<file path="config.mk">
export PLATFORM = ihp-sg13g2
export DESIGN_NAME = frame_demapper
export DESIGN_NICKNAME = d
export VERILOG_FILES = /design/src/rtl/frame_demap_pkg.sv /design/src/rtl/frame_pos_sync.sv /design/src/rtl/frame_demapper.sv
export SDC_FILE = /design/constraint.sdc
export NUM_CORES = 1
export LEC_CHECK = 0
export BUFFER_PORTS_ARGS = -buffer_cell sg13g2_buf_2
export CORE_MARGIN = 35
export CORE_UTILIZATION = 41
export DETAILED_ROUTE_END_ITERATION = 8
export GPL_ROUTABILITY_DRIVEN = 0
export PLACE_DENSITY = 0.63
export RECOVER_POWER = 25
export SLEW_MARGIN = 20
export SYNTH_ARGS = -nofsm -noshare
export SYNTH_HDL_FRONTEND = slang
export SYNTH_SLANG_ARGS = --single-unit
export TNS_END_PERCENT = 1
</file>
<file path="constraint.sdc">
create_clock -name i_clk -period 3.3 [get_ports i_clk]
set_input_delay 0.33 -clock i_clk [delete_from_list [all_inputs] [get_ports i_clk]]
set_output_delay 0.33 -clock i_clk [all_outputs]
set_load 0.01 [all_outputs]
</file>
<file path="src/rtl/frame_demap_pkg.sv">
// Shared constants for the frame demapper: alignment FSM encoding and the
// row CRC-8 (poly 0x07, MSB-first, no reflection, no final XOR).
package frame_demap_pkg;

  typedef logic [1:0] fsm_state_t;

  localparam fsm_state_t ST_HUNT    = 2'd0;
  localparam fsm_state_t ST_PRESYNC = 2'd1;
  localparam fsm_state_t ST_SYNC    = 2'd2;

  localparam logic [7:0] CRC_POLY = 8'h07;
  localparam logic [7:0] CRC_INIT = 8'h00;

  // One byte of CRC-8 update: fold the byte in, then eight MSB-first shifts.
  function automatic logic [7:0] crc8_next(input logic [7:0] crc, input logic [7:0] data);
    logic [7:0] c;
    c = crc ^ data;
    for (int i = 0; i < 8; i++) begin
      c = c[7] ? ({c[6:0], 1'b0} ^ CRC_POLY) : {c[6:0], 1'b0};
    end
    return c;
  endfunction

endpackage

</file>
<file path="src/rtl/frame_pos_sync.sv">
// Frame position counter plus the HUNT/PRESYNC/SYNC alignment FSM with
// lock (SYNC_M) and loss (LOSS_N) hysteresis. o_row/o_col address the next byte.
module frame_pos_sync
  import frame_demap_pkg::*;
#(
  parameter int ROWS   = 4,
  parameter int COLS   = 1024,
  parameter int SYNC_M = 2,
  parameter int LOSS_N = 3,
  parameter int ROW_W  = (ROWS > 1) ? $clog2(ROWS) : 1,
  parameter int COL_W  = $clog2(COLS)
)(
  input  logic             i_clk,
  input  logic             i_rst,
  input  logic             i_valid,
  input  logic             i_fas,
  output logic [ROW_W-1:0] o_row,
  output logic [COL_W-1:0] o_col,
  output logic             o_sync
);

  localparam int GOOD_W = (SYNC_M > 1) ? $clog2(SYNC_M + 1) : 1;
  localparam int MISS_W = (LOSS_N > 1) ? $clog2(LOSS_N + 1) : 1;

  localparam logic [ROW_W-1:0]  ROW_LAST = ROW_W'(ROWS - 1);
  localparam logic [COL_W-1:0]  COL_LAST = COL_W'(COLS - 1);
  localparam logic [GOOD_W-1:0] GOOD_LOCK = GOOD_W'(SYNC_M);
  localparam logic [MISS_W-1:0] MISS_LOSS = MISS_W'(LOSS_N);

  fsm_state_t        r_state;
  logic [GOOD_W-1:0] r_good;
  logic [MISS_W-1:0] r_miss;
  logic [ROW_W-1:0]  r_row;
  logic [COL_W-1:0]  r_col;

  fsm_state_t        w_state_nxt;
  logic [GOOD_W-1:0] w_good_nxt;
  logic [MISS_W-1:0] w_miss_nxt;
  logic              w_advance;
  logic              w_at_start;

  assign w_at_start = (r_row == '0) && (r_col == '0);

  // w_advance low on a valid byte means the counter snaps back to (0,0).
  // NOTE: every combinational output gets a default first so no latch is inferred.
  always_comb begin
    w_state_nxt = r_state;
    w_good_nxt  = r_good;
    w_miss_nxt  = r_miss;
    w_advance   = 1'b0;
    if (i_valid) begin
      case (r_state)
        ST_HUNT: begin
          if (i_fas) begin
            w_advance   = 1'b1;
            w_good_nxt  = GOOD_W'(1);
            w_miss_nxt  = '0;
            w_state_nxt = (SYNC_M == 1) ? ST_SYNC : ST_PRESYNC;
          end
        end
        ST_PRESYNC: begin
          if (w_at_start && i_fas) begin
            w_advance  = 1'b1;
            w_good_nxt = r_good + 1'b1;
            if ((r_good + 1'b1) == GOOD_LOCK) begin
              w_state_nxt = ST_SYNC;
              w_miss_nxt  = '0;
            end
          end else if (w_at_start || i_fas) begin
            w_state_nxt = ST_HUNT;
          end else begin
            w_advance = 1'b1;
          end
        end
        ST_SYNC: begin
          if (w_at_start && !i_fas && ((r_miss + 1'b1) == MISS_LOSS)) begin
            w_state_nxt = ST_HUNT;
          end else begin
            w_advance = 1'b1;
            if (w_at_start) w_miss_nxt = i_fas ? '0 : r_miss + 1'b1;
          end
        end
        default: w_state_nxt = ST_HUNT;
      endcase
    end
  end

  // NOTE: sequential state uses non-blocking assignments only.
  always_ff @(posedge i_clk or posedge i_rst) begin
    if (i_rst) begin
      r_state <= ST_HUNT;
      r_good  <= '0;
      r_miss  <= '0;
      r_row   <= '0;
      r_col   <= '0;
    end else begin
      r_state <= w_state_nxt;
      r_good  <= w_good_nxt;
      r_miss  <= w_miss_nxt;
      if (i_valid) begin
        if (!w_advance) begin
          r_row <= '0;
          r_col <= '0;
        end else if (r_col == COL_LAST) begin
          r_col <= '0;
          r_row <= (r_row == ROW_LAST) ? '0 : r_row + 1'b1;
        end else begin
          r_col <= r_col + 1'b1;
        end
      end
    end
  end

  assign o_row  = r_row;
  assign o_col  = r_col;
  assign o_sync = (r_state == ST_SYNC);

endmodule

</file>
<file path="src/rtl/frame_demapper.sv">
// Frame demapper top: CRC-8 row check, payload gating while aligned, and a
// saturating CRC error counter around the position/alignment tracker.
module frame_demapper
  import frame_demap_pkg::*;
#(
  parameter  int ROWS    = 4,
  parameter  int COLS    = 1024,
  parameter  int OH_COLS = 2,
  parameter  int SYNC_M  = 2,
  parameter  int LOSS_N  = 3,
  parameter  int CNT_W   = 16,
  localparam int ROW_W   = (ROWS > 1) ? $clog2(ROWS) : 1,
  localparam int COL_W   = $clog2(COLS)
)(
  input  logic             i_clk,
  input  logic             i_rst,
  input  logic [7:0]       i_frame_data,
  input  logic             i_frame_data_valid,
  input  logic             i_frame_data_fas,
  input  logic             i_err_cnt_clr,
  output logic [7:0]       o_pyld_data,
  output logic             o_pyld_data_valid,
  output logic             o_crc_err,
  output logic [7:0]       o_crc_val,
  output logic [CNT_W-1:0] o_crc_err_cnt,
  output logic             o_sync,
  output logic [ROW_W-1:0] o_row_cnt,
  output logic [COL_W-1:0] o_col_cnt
);

  localparam logic [COL_W-1:0] PYLD_FIRST = COL_W'(OH_COLS);
  localparam logic [COL_W-1:0] PYLD_LAST  = COL_W'(COLS - 2);
  localparam logic [COL_W-1:0] CRC_COL    = COL_W'(COLS - 1);

  logic [ROW_W-1:0] w_row;
  logic [COL_W-1:0] w_col;
  logic             w_sync;
  logic             w_pyld_col;
  logic             w_crc_col;
  logic             w_crc_mis;

  logic [7:0]       r_crc;
  logic [7:0]       r_pyld_data;
  logic             r_pyld_valid;
  logic             r_crc_err;
  logic [7:0]       r_crc_val;
  logic [CNT_W-1:0] r_err_cnt;
  logic [ROW_W-1:0] r_row_cnt;
  logic [COL_W-1:0] r_col_cnt;

  frame_pos_sync #(
    .ROWS   (ROWS),
    .COLS   (COLS),
    .SYNC_M (SYNC_M),
    .LOSS_N (LOSS_N),
    .ROW_W  (ROW_W),
    .COL_W  (COL_W)
  ) u_pos_sync (
    .i_clk   (i_clk),
    .i_rst   (i_rst),
    .i_valid (i_frame_data_valid),
    .i_fas   (i_frame_data_fas),
    .o_row   (w_row),
    .o_col   (w_col),
    .o_sync  (w_sync)
  );

  assign w_pyld_col = (w_col >= PYLD_FIRST) && (w_col <= PYLD_LAST);
  assign w_crc_col  = (w_col == CRC_COL);
  // The byte that drops lock sits at col 0 (overhead), so SYNC gating alone stops output.
  assign w_crc_mis  = i_frame_data_valid && w_sync && w_crc_col && (i_frame_data != r_crc);

  always_ff @(posedge i_clk or posedge i_rst) begin
    if (i_rst) begin
      r_crc        <= CRC_INIT;
      r_pyld_data  <= '0;
      r_pyld_valid <= 1'b0;
      r_crc_err    <= 1'b0;
      r_crc_val    <= '0;
      r_row_cnt    <= '0;
      r_col_cnt    <= '0;
    end else begin
      r_pyld_valid <= 1'b0;
      r_crc_err    <= 1'b0;
      if (i_frame_data_valid) begin
        r_row_cnt <= w_row;
        r_col_cnt <= w_col;
        if (w_col == '0) begin
          r_crc <= CRC_INIT;
        end else if (w_pyld_col) begin
          r_crc <= crc8_next(r_crc, i_frame_data);
        end
        if (w_sync && w_pyld_col) begin
          r_pyld_valid <= 1'b1;
          r_pyld_data  <= i_frame_data;
        end
        if (w_sync && w_crc_col) begin
          r_crc_val <= r_crc;
          r_crc_err <= w_crc_mis;
        end
      end
    end
  end

  // Clear has priority over a coincident increment.
  always_ff @(posedge i_clk or posedge i_rst) begin
    if (i_rst) begin
      r_err_cnt <= '0;
    end else if (i_err_cnt_clr) begin
      r_err_cnt <= '0;
    end else if (w_crc_mis && (r_err_cnt != '1)) begin
      r_err_cnt <= r_err_cnt + 1'b1;
    end
  end

  assign o_pyld_data       = r_pyld_data;
  assign o_pyld_data_valid = r_pyld_valid;
  assign o_crc_err         = r_crc_err;
  assign o_crc_val         = r_crc_val;
  assign o_crc_err_cnt     = r_err_cnt;
  assign o_sync            = w_sync;
  assign o_row_cnt         = r_row_cnt;
  assign o_col_cnt         = r_col_cnt;

endmodule

</file>
== Word-level counts from Yosys, hierarchy flattened ==
Cells that the tools add are included.

* Add/subtract/negate cells: 5
* Magnitude comparators: 2
* Equal/unequal tests: 17
* Multiplexer cells: 42
* Bitwise operators: 9
* Reduce and logical (&&, ||, !) cells: 27

{| class="wikitable"
|+ Operators with widths
! kind !! count
|-
| $mux 16 || 2
|-
| $mux 2 || 15
|-
| $mux 3 || 8
|-
| $not 3->3 || 8
|-
| $mux 10 || 2
|-
| $add 16x1->16 const B || 1
|-
| $mux 8 || 2
|-
| $ne 16x16->1 const B || 1
|-
| $pmux 2 s3 || 2
|-
| $logic_and 1x1->1 || 11
|-
| $add 10x1->10 const B || 1
|-
| $eq 10x10->1 const B || 1
|-
| $ge 10x2->1 const B || 1
|-
| $le 10x10->1 const B || 1
|-
| $logic_not 10->1 || 1
|-
| $mux 1 || 9
|-
| $eq 2x2->1 const B || 4
|-
| $ne 2x1->1 const B || 4
|-
| $ne 8x8->1 || 1
|-
| $reduce_and 2->1 || 4
|-
| $xor 8x8->8 || 1
|-
| $reduce_and 7->1 || 1
|-
| $add 2x1->2 const B || 3
|-
| $ne 2x2->1 const B || 3
|-
| 12 further kinds || 15
|}

* Bits in registers: 72
* Bits of input ports: 13
* Output and inout port bits: 47

== Depth between registers and ports, before layout ==
Gate-level depths: netlist of the first run.

* Word-level depth: 19
* Gate-level depth with buffers: 9
* Mapped depth without buffers: 5

== Cells and area by module ==
Synthesis of the first run repeated with hierarchy kept, for this count alone.

* Cells, all modules: 393
* Area total of the unflattened synthesis: 6981.6 µm²

{| class="wikitable"
|+ Modules (own cells, without submodules)
! module !! times used !! cells an instance !! area each (µm²) !! seq. area each (µm²)
|-
| frame_demapper || 1 || 253 || 4956.9 || 2645.4
|-
| frame_pos_sync || 1 || 140 || 2024.7 || 881.8
|}

== Least setup slack after synthesis of the first run ==
OpenSTA, ideal clock, no wires.

* Path type: input -> register
* From: input i_frame_data_valid
* To: register r_err_cnt[7], in the netlist o_crc_err_cnt[7]
* Library setup time: 0.118 ns
* Arrival: 1.352 ns
* Data required time: 3.182 ns
* Slack: 1.830 ns
* Stages: 8
* Path buffers: 3
* Cells stage by stage: buf_2 -> nand3b_1 -> or4_1 -> buf_2 -> a221oi_1 -> buf_2 -> nand4_1 -> mux2_1

* Longest elaborated chain between the ends: 5

{| class="wikitable"
|+ Ends and longest elaborated chain
! item !! RTL line !! source
|-
| start, declared || frame_demapper.sv:18 || <nowiki>input logic i_frame_data_valid,</nowiki>
|-
| $logic_and 1x1->1 (3 in a row) || frame_demapper.sv:71 || <nowiki>assign w_crc_mis = i_frame_data_valid && w_sync && w_crc_col && (i_frame_data != r_crc);</nowiki>
|-
| $logic_and 1x1->1 || frame_demapper.sv:111 || <nowiki>end else if (w_crc_mis && (r_err_cnt != '1)) begin</nowiki>
|-
| $reduce_bool 2->1 (no source line) || n/a ||
|-
| end signal, assigned || frame_demapper.sv:112 || <nowiki>r_err_cnt <= r_err_cnt + 1'b1;</nowiki>
|-
| end, declared || frame_demapper.sv:47 || <nowiki>logic [CNT_W-1:0] r_err_cnt;</nowiki>
|}

Every way passes these cells.
A chain may end at the register's enable or synchronous reset.

== Worst setup path after layout of the first run ==
* From: register u_pos_sync.r_col[3], in the netlist u_pos_sync.o_col[3]
* To: register r_err_cnt[6], in the netlist o_crc_err_cnt[6]

* Longest elaborated chain between the ends: 5

{| class="wikitable"
|+ Ends and longest elaborated chain
! item !! RTL line !! source
|-
| start, declared || frame_pos_sync.sv:34 || <nowiki>logic [COL_W-1:0] r_col;</nowiki>
|-
| start signal, assigned || frame_pos_sync.sv:108 || <nowiki>r_col <= r_col + 1'b1;</nowiki>
|-
| $eq 10x10->1 || frame_demapper.sv:69 || <nowiki>assign w_crc_col = (w_col == CRC_COL);</nowiki>
|-
| $logic_and 1x1->1 (2 in a row) || frame_demapper.sv:71 ||
|-
| $logic_and 1x1->1 || frame_demapper.sv:111 ||
|-
| $reduce_bool 2->1 (no source line) || n/a ||
|}

Every way passes these cells.

==> results.yml, run 1 <==
timing:
  fanout_violations: 1
  fmax_ghz: 0.523
  slew_viol_final: 0
  setup_viol_count_final: 0
  skew_ns: 0.00453
  setup-tns-final_ns: 0
  worst_slew_pin_slew_ns: 0.582
  rsz0062_at_grt: "false"
  hold_viol: 0
  relSlewSlack_pct: 76.8
  min_period_over_period_pct: 57.9
  post-route-min-period_ns: 1.91
  setup_ws_ns: 1.39
floorplanning:
  placementRows: 34
  dieArea_sq_mm: 0.0408
  fp.coreArea_sq_mm: 0.0169
  boundaryPins: 60
  dieHeight_um: 202
  die_w_um: 202
  tap_cells: 0
  initial_core_util_pct: 42.2
final_layout:
  drive_gt1_share_pct: 15.8
  nets: 483
  area_growth_pct: 12.0
  final_util_pct: 47.3
  design_area_sq_mm: 0.00800
  antenna_cells: 0
yosys:
  syn_nets: 413
  synth_seq_area_share_pct: 49.4
  synth_area_per_cell_sq_um: 17.8
  synthTopCellsByArea: "dfrbpq_1, mux2_1, xnor2_1"
  synth.most_common_cell: "dfrbpq_1"
  synth.cells.most_frequent: "dfrbpq_1, mux2_1, a21o_1, buf_1, xnor2_1"
  synthFlopType: "dfrbpq_1"
  synthCells: 400
  ys_ff_latch: 72
  netlist_area_sq_mm: 0.00714
  yosysUniqueCellTypes: 27
  ys_warn_count: 1
  yosysTopAreaCellShare_pct: 49.4
  synth_area_leader_cell: "dfrbpq_1"
setup_path:
  crit_arrival_ns: 2.12
  reg2reg_depth: 6
  path_buf_inv: 1
  crit_type: "reg -> reg"
  startpoint_type: "flip-flop"
  path_depth: 6
  endpoint_kind: "flip-flop"
  critPathMaxStageDelay_ns: 0.34
  worst_ep_required_time_ns: 3.51
  worstPathMaxFanout: 8
  path_cells: "nand4_1, or4_1, a221oi_1, buf_1, nand3_1, mux2_1"
  critPathTopFamily: "simple AND/OR/NAND/NOR gates"
  slowest_stage: "or4_1"
placed_design:
  place_area_sq_mm: 0.00757
  pre_cts_ws_ns: 1.40
  hpwl_mm: 10.6
  numPortBuffers: 59
hold_path:
  worstHoldPathCells: 2
  hp-class: "in -> reg"
job:
  drv_cap: 0
clock_tree:
  cts_tree: "done"
  numCtsBuffers: 17
  cts.sinks: 72
  htreeDepth: 4
  ctsRootBufferMaster: "buf_4"
  cts_repair_resize_count: 0
  clkTransAtPathRegs_ns: 0.03
  clk_path_buf_depth: 2
  ctsHoldBuffers: 0
  post-cts-setup-buffers: 0
  clk_latency_ns: 0.33
power_and_ir_drop:
  power.leakage_uw: 0.599
  internal-power_uw: 1970
  combPwrFrac_pct: 21.2
  p_sw_share_pct: 23.3
  cellPowerDensity_mw_per_mm2: 322
  p_seq_share_pct: 54.8
  p_sw_uw: 600
  clkPwrFrac_pct: 23.9
  peakVddDrop_uv: 4040
detailed_routing:
  firstDrtPassIters: 4
  viasPerCell: 6.52
  via_count: 3102
  wl_metal4_um: 163
  route.detailed.drc: 0
  top_layer_used: "Metal5"
  wl_mm: 13.7
  wl_per_cell_um: 28.7
  ant_nets: 0
  drtIter0Drc: 124
  route.metal3.wl_mm: 5.97
  drt-metal2-wl_mm: 7.54
grt:
  grt_overflow: 0
  gr-usage-all-layers_pct: 4.44
  antenna_found_initial: 0
  grt_max_degree: 17
  grt_pass1_vias: 3151
  grt_pass1_wl_mm: 21.1
run_status:
  violations: "fanout limit"
  status: "finished with violations"
-- metrics by stage --
step	instances	hold slack [ns]	power [uW]
floorplan	400	0.287	1840
global placement	451	0.274	1960
detailed placement	451	0.282	1970
CTS	476	0.185	2590
global route	476	0.171	2680
finish	476	0.205	2570
-- cells in the final DEF (no fill, tap or decap) --
cell / count
o21ai_1: 18
or3_1: 4
a22oi_1: 11
xnor2_1: 23
a21o_1: 24
nor3_1: 6
a221oi_1: 3
buf_4: 1
buf_1: 31
a21oi_1: 14
and4_1: 11
nand2_1: 12
nor2b_1: 12
inv_1: 28
buf_2: 58
nand4_1: 13
and2_1: 14
mux2_1: 41
nand2b_1: 6
dfrbpq_1: 72
and3_1: 7
or4_1: 4
buf_8: 16
nand3b_1: 4
nand3_1: 20
nor2_1: 20
nor4_1: 3
-- final cells by class --
cell class | instances | area, sq um
clock buffers | 17 | 392
clock inverters | 8 | 43.5
fillers | 984 | 8900
inverters | 20 | 109
multi-input cells | 270 | 3180
flip-flops and latches | 72 | 3530
repair buffers | 89 | 751
-- final timing paths --
| kind | from | end | slack [ns] |
|---|---|---|---|
| worst max-delay path | u_pos_sync.o_col[3]$_DFFE_PP0P_ | o_crc_err_cnt[6]$_DFFE_PP0P_ | 1.39 |
| worst min-delay path | i_frame_data[1] | o_pyld_data[1]$_DFFE_PP0P_ | 0.20 |
| worst max register to register | u_pos_sync.o_col[3]$_DFFE_PP0P_ | o_crc_err_cnt[6]$_DFFE_PP0P_ | 1.39 |
| worst min register to register | o_crc_val[2]$_DFFE_PP0P_ | o_crc_val[2]$_DFFE_PP0P_ | 0.29 |
| max in group asynchronous | i_rst | o_crc_err_cnt[13]$_DFFE_PP0P_ | 2.22 |
| min in group asynchronous | i_rst | u_pos_sync.o_col[8]$_DFFE_PP0P_ | 0.33 |
-- cells by family after synthesis --
| kind of cell | Yosys count | share of synthesized area, % |
|---|---|---|
| XOR/XNOR | 23 | 4.68 |
| flip-flops | 72 | 49.4 |
| multiplexers | 41 | 10.4 |
| buffers and inverters | 58 | 6.10 |
| AO/OA/AOI/OAI | 70 | 10.6 |
| AND/OR/NAND/NOR | 136 | 18.8 |
-- power by group through the flow --
stage / Sequential, uW / Clock [uW] / Combinational (uW)
after floorplan: 1410 / 0 / 428
after global placement: 1420 / 0 / 539
after detailed placement: 1420 / 0 / 546
after CTS: 1410 / 631 / 551
after global routing: 1420 / 658 / 606
final: 1410 / 616 / 546
-- flip-flops by register name (all words and copies together), names as in the netlist --
name	flops
u_pos_sync.r_miss	2
o_pyld_data_valid	1
u_pos_sync.o_row	2
u_pos_sync.r_state	2
o_row_cnt	2
o_crc_err	1
u_pos_sync.o_col	10
o_crc_err_cnt	16
r_crc	8
o_pyld_data	8
o_col_cnt	10
o_crc_val	8
u_pos_sync.r_good	2
-- layer usage --
metal,up-vias,GRT usage [%]
Metal1,1608,-
Metal2,1457,11.2
Metal3,35,6.97
Metal4,2,0
Metal5,-,0
No activity file was read; power rests on OpenSTA's default activity.
==> run 2, diff against run 1 <==
--- a/config.mk
+++ b/config.mk
@@ -10,7 +10,7 @@
 export CORE_UTILIZATION = 41
 export DETAILED_ROUTE_END_ITERATION = 8
 export GPL_ROUTABILITY_DRIVEN = 0
-export PLACE_DENSITY = 0.63
+export PLACE_DENSITY = 0.66
 export RECOVER_POWER = 25
 export SLEW_MARGIN = 20
 export SYNTH_ARGS = -nofsm -noshare
==> constraint.sdc (replaced) <==
create_clock -name i_clk -period 1.7 [get_ports i_clk]
set_input_delay 0.17 -clock i_clk [delete_from_list [all_inputs] [get_ports i_clk]]
set_output_delay 0.17 -clock i_clk [all_outputs]
set_load 0.01 [all_outputs]
==> run 2 against run 1 <==
Effect of this change:
- sequential share of layout area decreased by 0.46 points
- non-clock buffer count grew 11
- clock-buffer cell count is the same
- combinational power increased by 96%
- the run still ends with fanout limit unresolved
==> results.yml, run 2 (synthesis gave the netlist of run 1 again) <==
floorplanning:
  dieHeight_um: 202
  tap_cells: 0
  initial_core_util_pct: 42.2
  fp.coreArea_sq_mm: 0.0169
  die_w_um: 202
  placementRows: 34
  boundaryPins: 60
  dieArea_sq_mm: 0.0408
timing:
  fmax_ghz: 0.667
  fanout_violations: 1
  min_period_over_period_pct: 88.2
  setup-tns-final_ns: 0
  relSlewSlack_pct: 74.6
  slew_viol_final: 0
  hold_viol: 0
  worst_slew_pin_slew_ns: 0.636
  post-route-min-period_ns: 1.50
  skew_ns: 0.00299
  rsz0062_at_grt: "false"
  setup_ws_ns: 0.200
  setup_viol_count_final: 0
detailed_routing:
  route.metal3.wl_mm: 6.02
  wl_mm: 13.5
  top_layer_used: "Metal4"
  drt-metal2-wl_mm: 7.20
  viasPerCell: 6.37
  ant_nets: 0
  drtIter0Drc: 184
  wl_metal4_um: 308
  firstDrtPassIters: 4
  route.detailed.drc: 0
  wl_per_cell_um: 27.8
  via_count: 3100
power_and_ir_drop:
  combPwrFrac_pct: 21.4
  p_seq_share_pct: 54.9
  cellPowerDensity_mw_per_mm2: 619
  p_sw_uw: 1160
  peakVddDrop_uv: 8380
  internal-power_uw: 3840
  power.leakage_uw: 0.592
  clkPwrFrac_pct: 23.6
  p_sw_share_pct: 23.3
clock_tree:
  htreeDepth: 4
  ctsRootBufferMaster: "buf_4"
  ctsHoldBuffers: 0
  clk_latency_ns: 0.33
  cts_repair_resize_count: 0
  clkTransAtPathRegs_ns: 0.03
  post-cts-setup-buffers: 0
  clk_path_buf_depth: 2
  numCtsBuffers: 17
  cts.sinks: 72
  cts_tree: "done"
final_layout:
  antenna_cells: 0
  fin_cells: 487
  largest_register_ff_count: 16
  mostFrequentLayoutCells: "dfrbpq_1, buf_2, mux2_1"
  design_area_sq_mm: 0.00808
  nFillCells: 996
  drive_gt1_share_pct: 15.8
  area_growth_pct: 13.2
  nets: 494
  layout_commonest_cell: "dfrbpq_1"
grt:
  grt_max_degree: 17
  antenna_found_initial: 0
  grt_pass1_wl_mm: 21.2
  gr-usage-all-layers_pct: 4.44
  grt_overflow: 0
  grt_pass1_vias: 3187
run_status:
  violations: "fanout limit"
  status: "finished with violations"
setup_path:
  endpoint_kind: "flip-flop"
  crit_type: "reg -> reg"
  crit_arrival_ns: 1.72
  startpoint_type: "flip-flop"
  worstPathMaxFanout: 8
  worst_ep_required_time_ns: 1.92
placed_design:
  numPortBuffers: 59
  pre_cts_ws_ns: 0.150
  place_area_sq_mm: 0.00765
  hpwl_mm: 10.7
  place_inst: 462
job:
  drv_cap: 0
hold_path:
  hp-class: "in -> reg"
-- run 2: routing by layer --
layer / vias up / global-route usage [%]
Metal1: 1634 / -
Metal3: 59 / 7.26
Metal5: - / 0
Metal4: 0 / 0
Metal2: 1407 / 10.9
-- run 2: cell type report --
type / instances / area, sq um / area share [%]
Clock buffer: 17 / 392 / 4.85
Clock inverter: 8 / 43.5 / 0.539
Inverter: 20 / 109 / 1.35
Multi-Input combinational cell: 270 / 3180 / 39.3
Sequential cell: 72 / 3530 / 43.6
Timing Repair Buffer: 100 / 835 / 10.3
-- run 2: final timing paths --
check	slack, ns	endpoint	cells past startpoint	start
max	0.20	r_crc[6]$_DFFE_PP0P_	6	u_pos_sync.o_col[0]$_DFFE_PP0P_
min	0.04	o_pyld_data[5]$_DFFE_PP0P_	2	i_frame_data[5]
max reg2reg	0.20	r_crc[6]$_DFFE_PP0P_	6	u_pos_sync.o_col[0]$_DFFE_PP0P_
min reg2reg	0.29	o_crc_val[2]$_DFFE_PP0P_	2	o_crc_val[2]$_DFFE_PP0P_
max in group asynchronous	1.11	o_col_cnt[2]$_DFFE_PP0P_	4	i_rst
min in group asynchronous	0.08	o_crc_err_cnt[3]$_DFFE_PP0P_	2	i_rst
-- run 2: critical path, stage by stage (launching register included) --
cell and delay [ns]:
dfrbpq_1 0.24, nand4_1 0.11, buf_1 0.15, nor2_1 0.08
a221oi_1 0.53, o21ai_1 0.13, a21o_1 0.14
-- run 2: metrics by stage --
| step | hold slack (ns) | utilization (%) | power [uW] |
|---|---|---|---|
| global placement | 0.278 | 45.2 | 3820 |
| finish | 0.0446 | 47.8 | 5000 |
| detailed placement | 0.283 | 45.2 | 3850 |
| global route | 0.0248 | 47.8 | 5230 |
| CTS | 0.0276 | 47.8 | 5050 |
| floorplan | 0.287 | - | 3580 |
-- run 2: power groups by stage --
stage          Combinational [uW]  Sequential (uW)  Clock (uW)
6_report                     1070             2750        1180
5_1_grt                      1180             2770        1280
4_1_cts                      1080             2750        1210
3_5_place_dp                 1070             2770           0
3_3_place_gp                 1050             2770           0
2_1_floorplan                 832             2750           0
==> run 3, diff against run 2 <==
--- a/config.mk
+++ b/config.mk
@@ -6,11 +6,11 @@
 export NUM_CORES = 1
 export LEC_CHECK = 0
 export BUFFER_PORTS_ARGS = -buffer_cell sg13g2_buf_2
-export CORE_MARGIN = 35
 export CORE_UTILIZATION = 41
+export CTS_BUF_LIST = sg13g2_buf_4 sg13g2_buf_8 sg13g2_buf_16
 export DETAILED_ROUTE_END_ITERATION = 8
 export GPL_ROUTABILITY_DRIVEN = 0
-export PLACE_DENSITY = 0.66
+export PLACE_DENSITY = 0.63
 export RECOVER_POWER = 25
 export SLEW_MARGIN = 20
 export SYNTH_ARGS = -nofsm -noshare
==> constraint.sdc (replaced) <==
create_clock -name i_clk -period 1.6 [get_ports i_clk]
set_input_delay 0.16 -clock i_clk [delete_from_list [all_inputs] [get_ports i_clk]]
set_output_delay 0.16 -clock i_clk [all_outputs]
set_load 0.01 [all_outputs]
==> run 3 against run 2 <==
Effect of this change:
- the flow still finishes with violations (fanout limit)
- clock skew increased by 0.0070 ns
- sequential power grew 6%
- via count down 0.13%
- routed wire length down 5.6%
- largest cell class unchanged
- final cell count grew 2.7%
- power grew 25%
==> results.yml, run 3 (synthesis gave the netlist of run 1 again) <==
floorplanning:
  dieHeight_um: 167
  boundaryPins: 60
  tap_cells: 0
  dieArea_sq_mm: 0.0279
  initial_core_util_pct: 42.2
  fp.coreArea_sq_mm: 0.0169
  placementRows: 34
  die_w_um: 167
detailed_routing:
  wl_mm: 12.8
  drtIter0Drc: 152
  route.detailed.drc: 0
  wl_per_cell_um: 25.5
  via_count: 3096
  viasPerCell: 6.19
  firstDrtPassIters: 4
  ant_nets: 0
final_layout:
  largest_register_ff_count: 16
  fin_cells: 500
  design_area_sq_mm: 0.00861
  area_growth_pct: 20.6
  antenna_cells: 0
  ff_latch_area_sq_mm: 0.00353
  mostFrequentLayoutCells: "dfrbpq_1, buf_2, buf_1"
  nFillCells: 949
  multi_input_area_sq_mm: 0.00318
  drive_gt1_share_pct: 15.0
  layout_commonest_cell: "dfrbpq_1"
  nets: 507
timing:
  slew_viol_final: 0
  setup_viol_count_final: 0
  skew_ns: 0.00997
  worst_slew_pin_slew_ns: 0.577
  fanout_violations: 1
  post-route-min-period_ns: 1.45
  relSlewSlack_pct: 77.0
  setup_ws_ns: 0.154
  fmax_ghz: 0.692
  rsz0062_at_grt: "false"
  setup-tns-final_ns: 0
  hold_viol: 0
  min_period_over_period_pct: 90.4
power_and_ir_drop:
  peakVddDrop_uv: 6570
  finalPower_uw: 6250
  cellPowerDensity_mw_per_mm2: 725
  power.leakage_uw: 0.576
clock_tree:
  post-cts-setup-buffers: 0
  clkTransAtPathRegs_ns: 0.04
  numCtsBuffers: 17
  clk_latency_ns: 0.46
  cts.sinks: 72
  ctsRootBufferMaster: "buf_4"
  cts_tree: "done"
  clk_path_buf_depth: 2
  htreeDepth: 4
setup_path:
  critPathMaxStageDelay_ns: 0.22
  path_cells: "buf_1, and4_1, nand3_1, nand4_1, buf_1, mux2_1"
  worst_ep_required_time_ns: 1.95
  r2r_end: "o_pyld_data[4]$_DFFE_PP0P_"
  path_buf_inv: 2
  crit_arrival_ns: 1.79
  startpoint: "u_pos_sync.o_col[6]$_DFFE_PP0P_"
  crit_path_end: "o_pyld_data[4]$_DFFE_PP0P_"
  cp_common_cell: "buf_1"
  critPathTopFamily: "simple AND/OR/NAND/NOR gates"
  worstPathMaxFanout: 7
  reg2reg_depth: 6
  crit_type: "reg -> reg"
  endpoint_kind: "flip-flop"
  path_depth: 6
  startpoint_type: "flip-flop"
  reg2reg_slack_ns: 0.15
  r2r_start: "u_pos_sync.o_col[6]$_DFFE_PP0P_"
  slowest_stage: "nand3_1"
grt:
  grt_pass1_vias: 3273
  gr-usage-all-layers_pct: 6.47
  grt_overflow: 0
  grt_max_degree: 17
  grt_pass1_wl_mm: 21.0
  antenna_found_initial: 0
hold_path:
  hp-class: "in -> reg"
  worstHoldPathCells: 4
run_status:
  violations: "fanout limit"
  status: "finished with violations"
placed_design:
  numPortBuffers: 59
  pre_cts_ws_ns: 0.119
  place_inst: 465
  hpwl_mm: 9.58
  place_area_sq_mm: 0.00767
job:
  drv_cap: 0
-- run 3: changes by cell type in the layout (fill, tap and decap cells not counted) --
cell and delta:
buf_1 +5, buf_16 +16, buf_2 -2, buf_8 -16, dlygate4sd3_1 +10
-- run 3: power breakdown --
| part | total [uW] | switching, uW | internal [uW] |
|---|---|---|---|
| clock | 2170 | 625 | 1540 |
| combinational | 1170 | 621 | 547 |
| sequential | 2910 | 128 | 2780 |
| total | 6250 | 1370 | 4870 |
-- run 3: what timing repair did --
action / in CTS / in global routing
endpoints found under the hold margin: 15 / 0
hold buffers: 10 / 0
gates resized for setup: 0 / 0
setup endpoints to repair: 0 / 2
-- run 3: worst min-delay path by stage --
stage                                         from                                 to  slack, ns
final                             i_frame_data_fas  u_pos_sync.r_state[1]$_DFFE_PP0P_       0.08
after global routing              i_frame_data_fas  u_pos_sync.r_state[1]$_DFFE_PP0P_       0.09
after CTS                       i_frame_data_valid               r_crc[1]$_DFFE_PP0P_       0.06
after detailed placement  o_crc_val[2]$_DFFE_PP0P_           o_crc_val[2]$_DFFE_PP0P_       0.28
after global placement    o_crc_val[2]$_DFFE_PP0P_           o_crc_val[2]$_DFFE_PP0P_       0.28
after floorplan               r_crc[5]$_DFFE_PP0P_               r_crc[5]$_DFFE_PP0P_       0.29
-- run 3: layout make-up --
type,instances,share of cell area (%)
multi-input cells,270,36.9
flip-flops and latches,72,41.0
clock inverters,8,0.506
repair buffers,113,11.8
clock buffers,17,8.59
inverters,20,1.26
-- run 3: per-layer routing --
metal	wire length, um	GRT usage (%)	vias to the layer above
Metal4	129	0	0
Metal1	-	-	1658
Metal2	7110	16.9	1412
Metal5	0	0	-
Metal3	5520	9.82	26
-- run 3: worst register-to-register path, delay by kind of cell, from the launching register on --
family                 cells  stage delay [ns]
buffers and inverters      2             0.36
multiplexers               1             0.20
flip-flops                 1             0.20
AND/OR/NAND/NOR            3             0.58
-- run 3: stage by stage --
| stage | utilization [%] | hold WS (ns) |
|---|---|---|
| 2_1_floorplan | - | 0.287 |
| 3_3_place_gp | 45.4 | 0.275 |
| 3_5_place_dp | 45.4 | 0.280 |
| 4_1_cts | 51.0 | 0.0589 |
| 5_1_grt | 51.0 | 0.0930 |
| 6_report | 51.0 | 0.0835 |
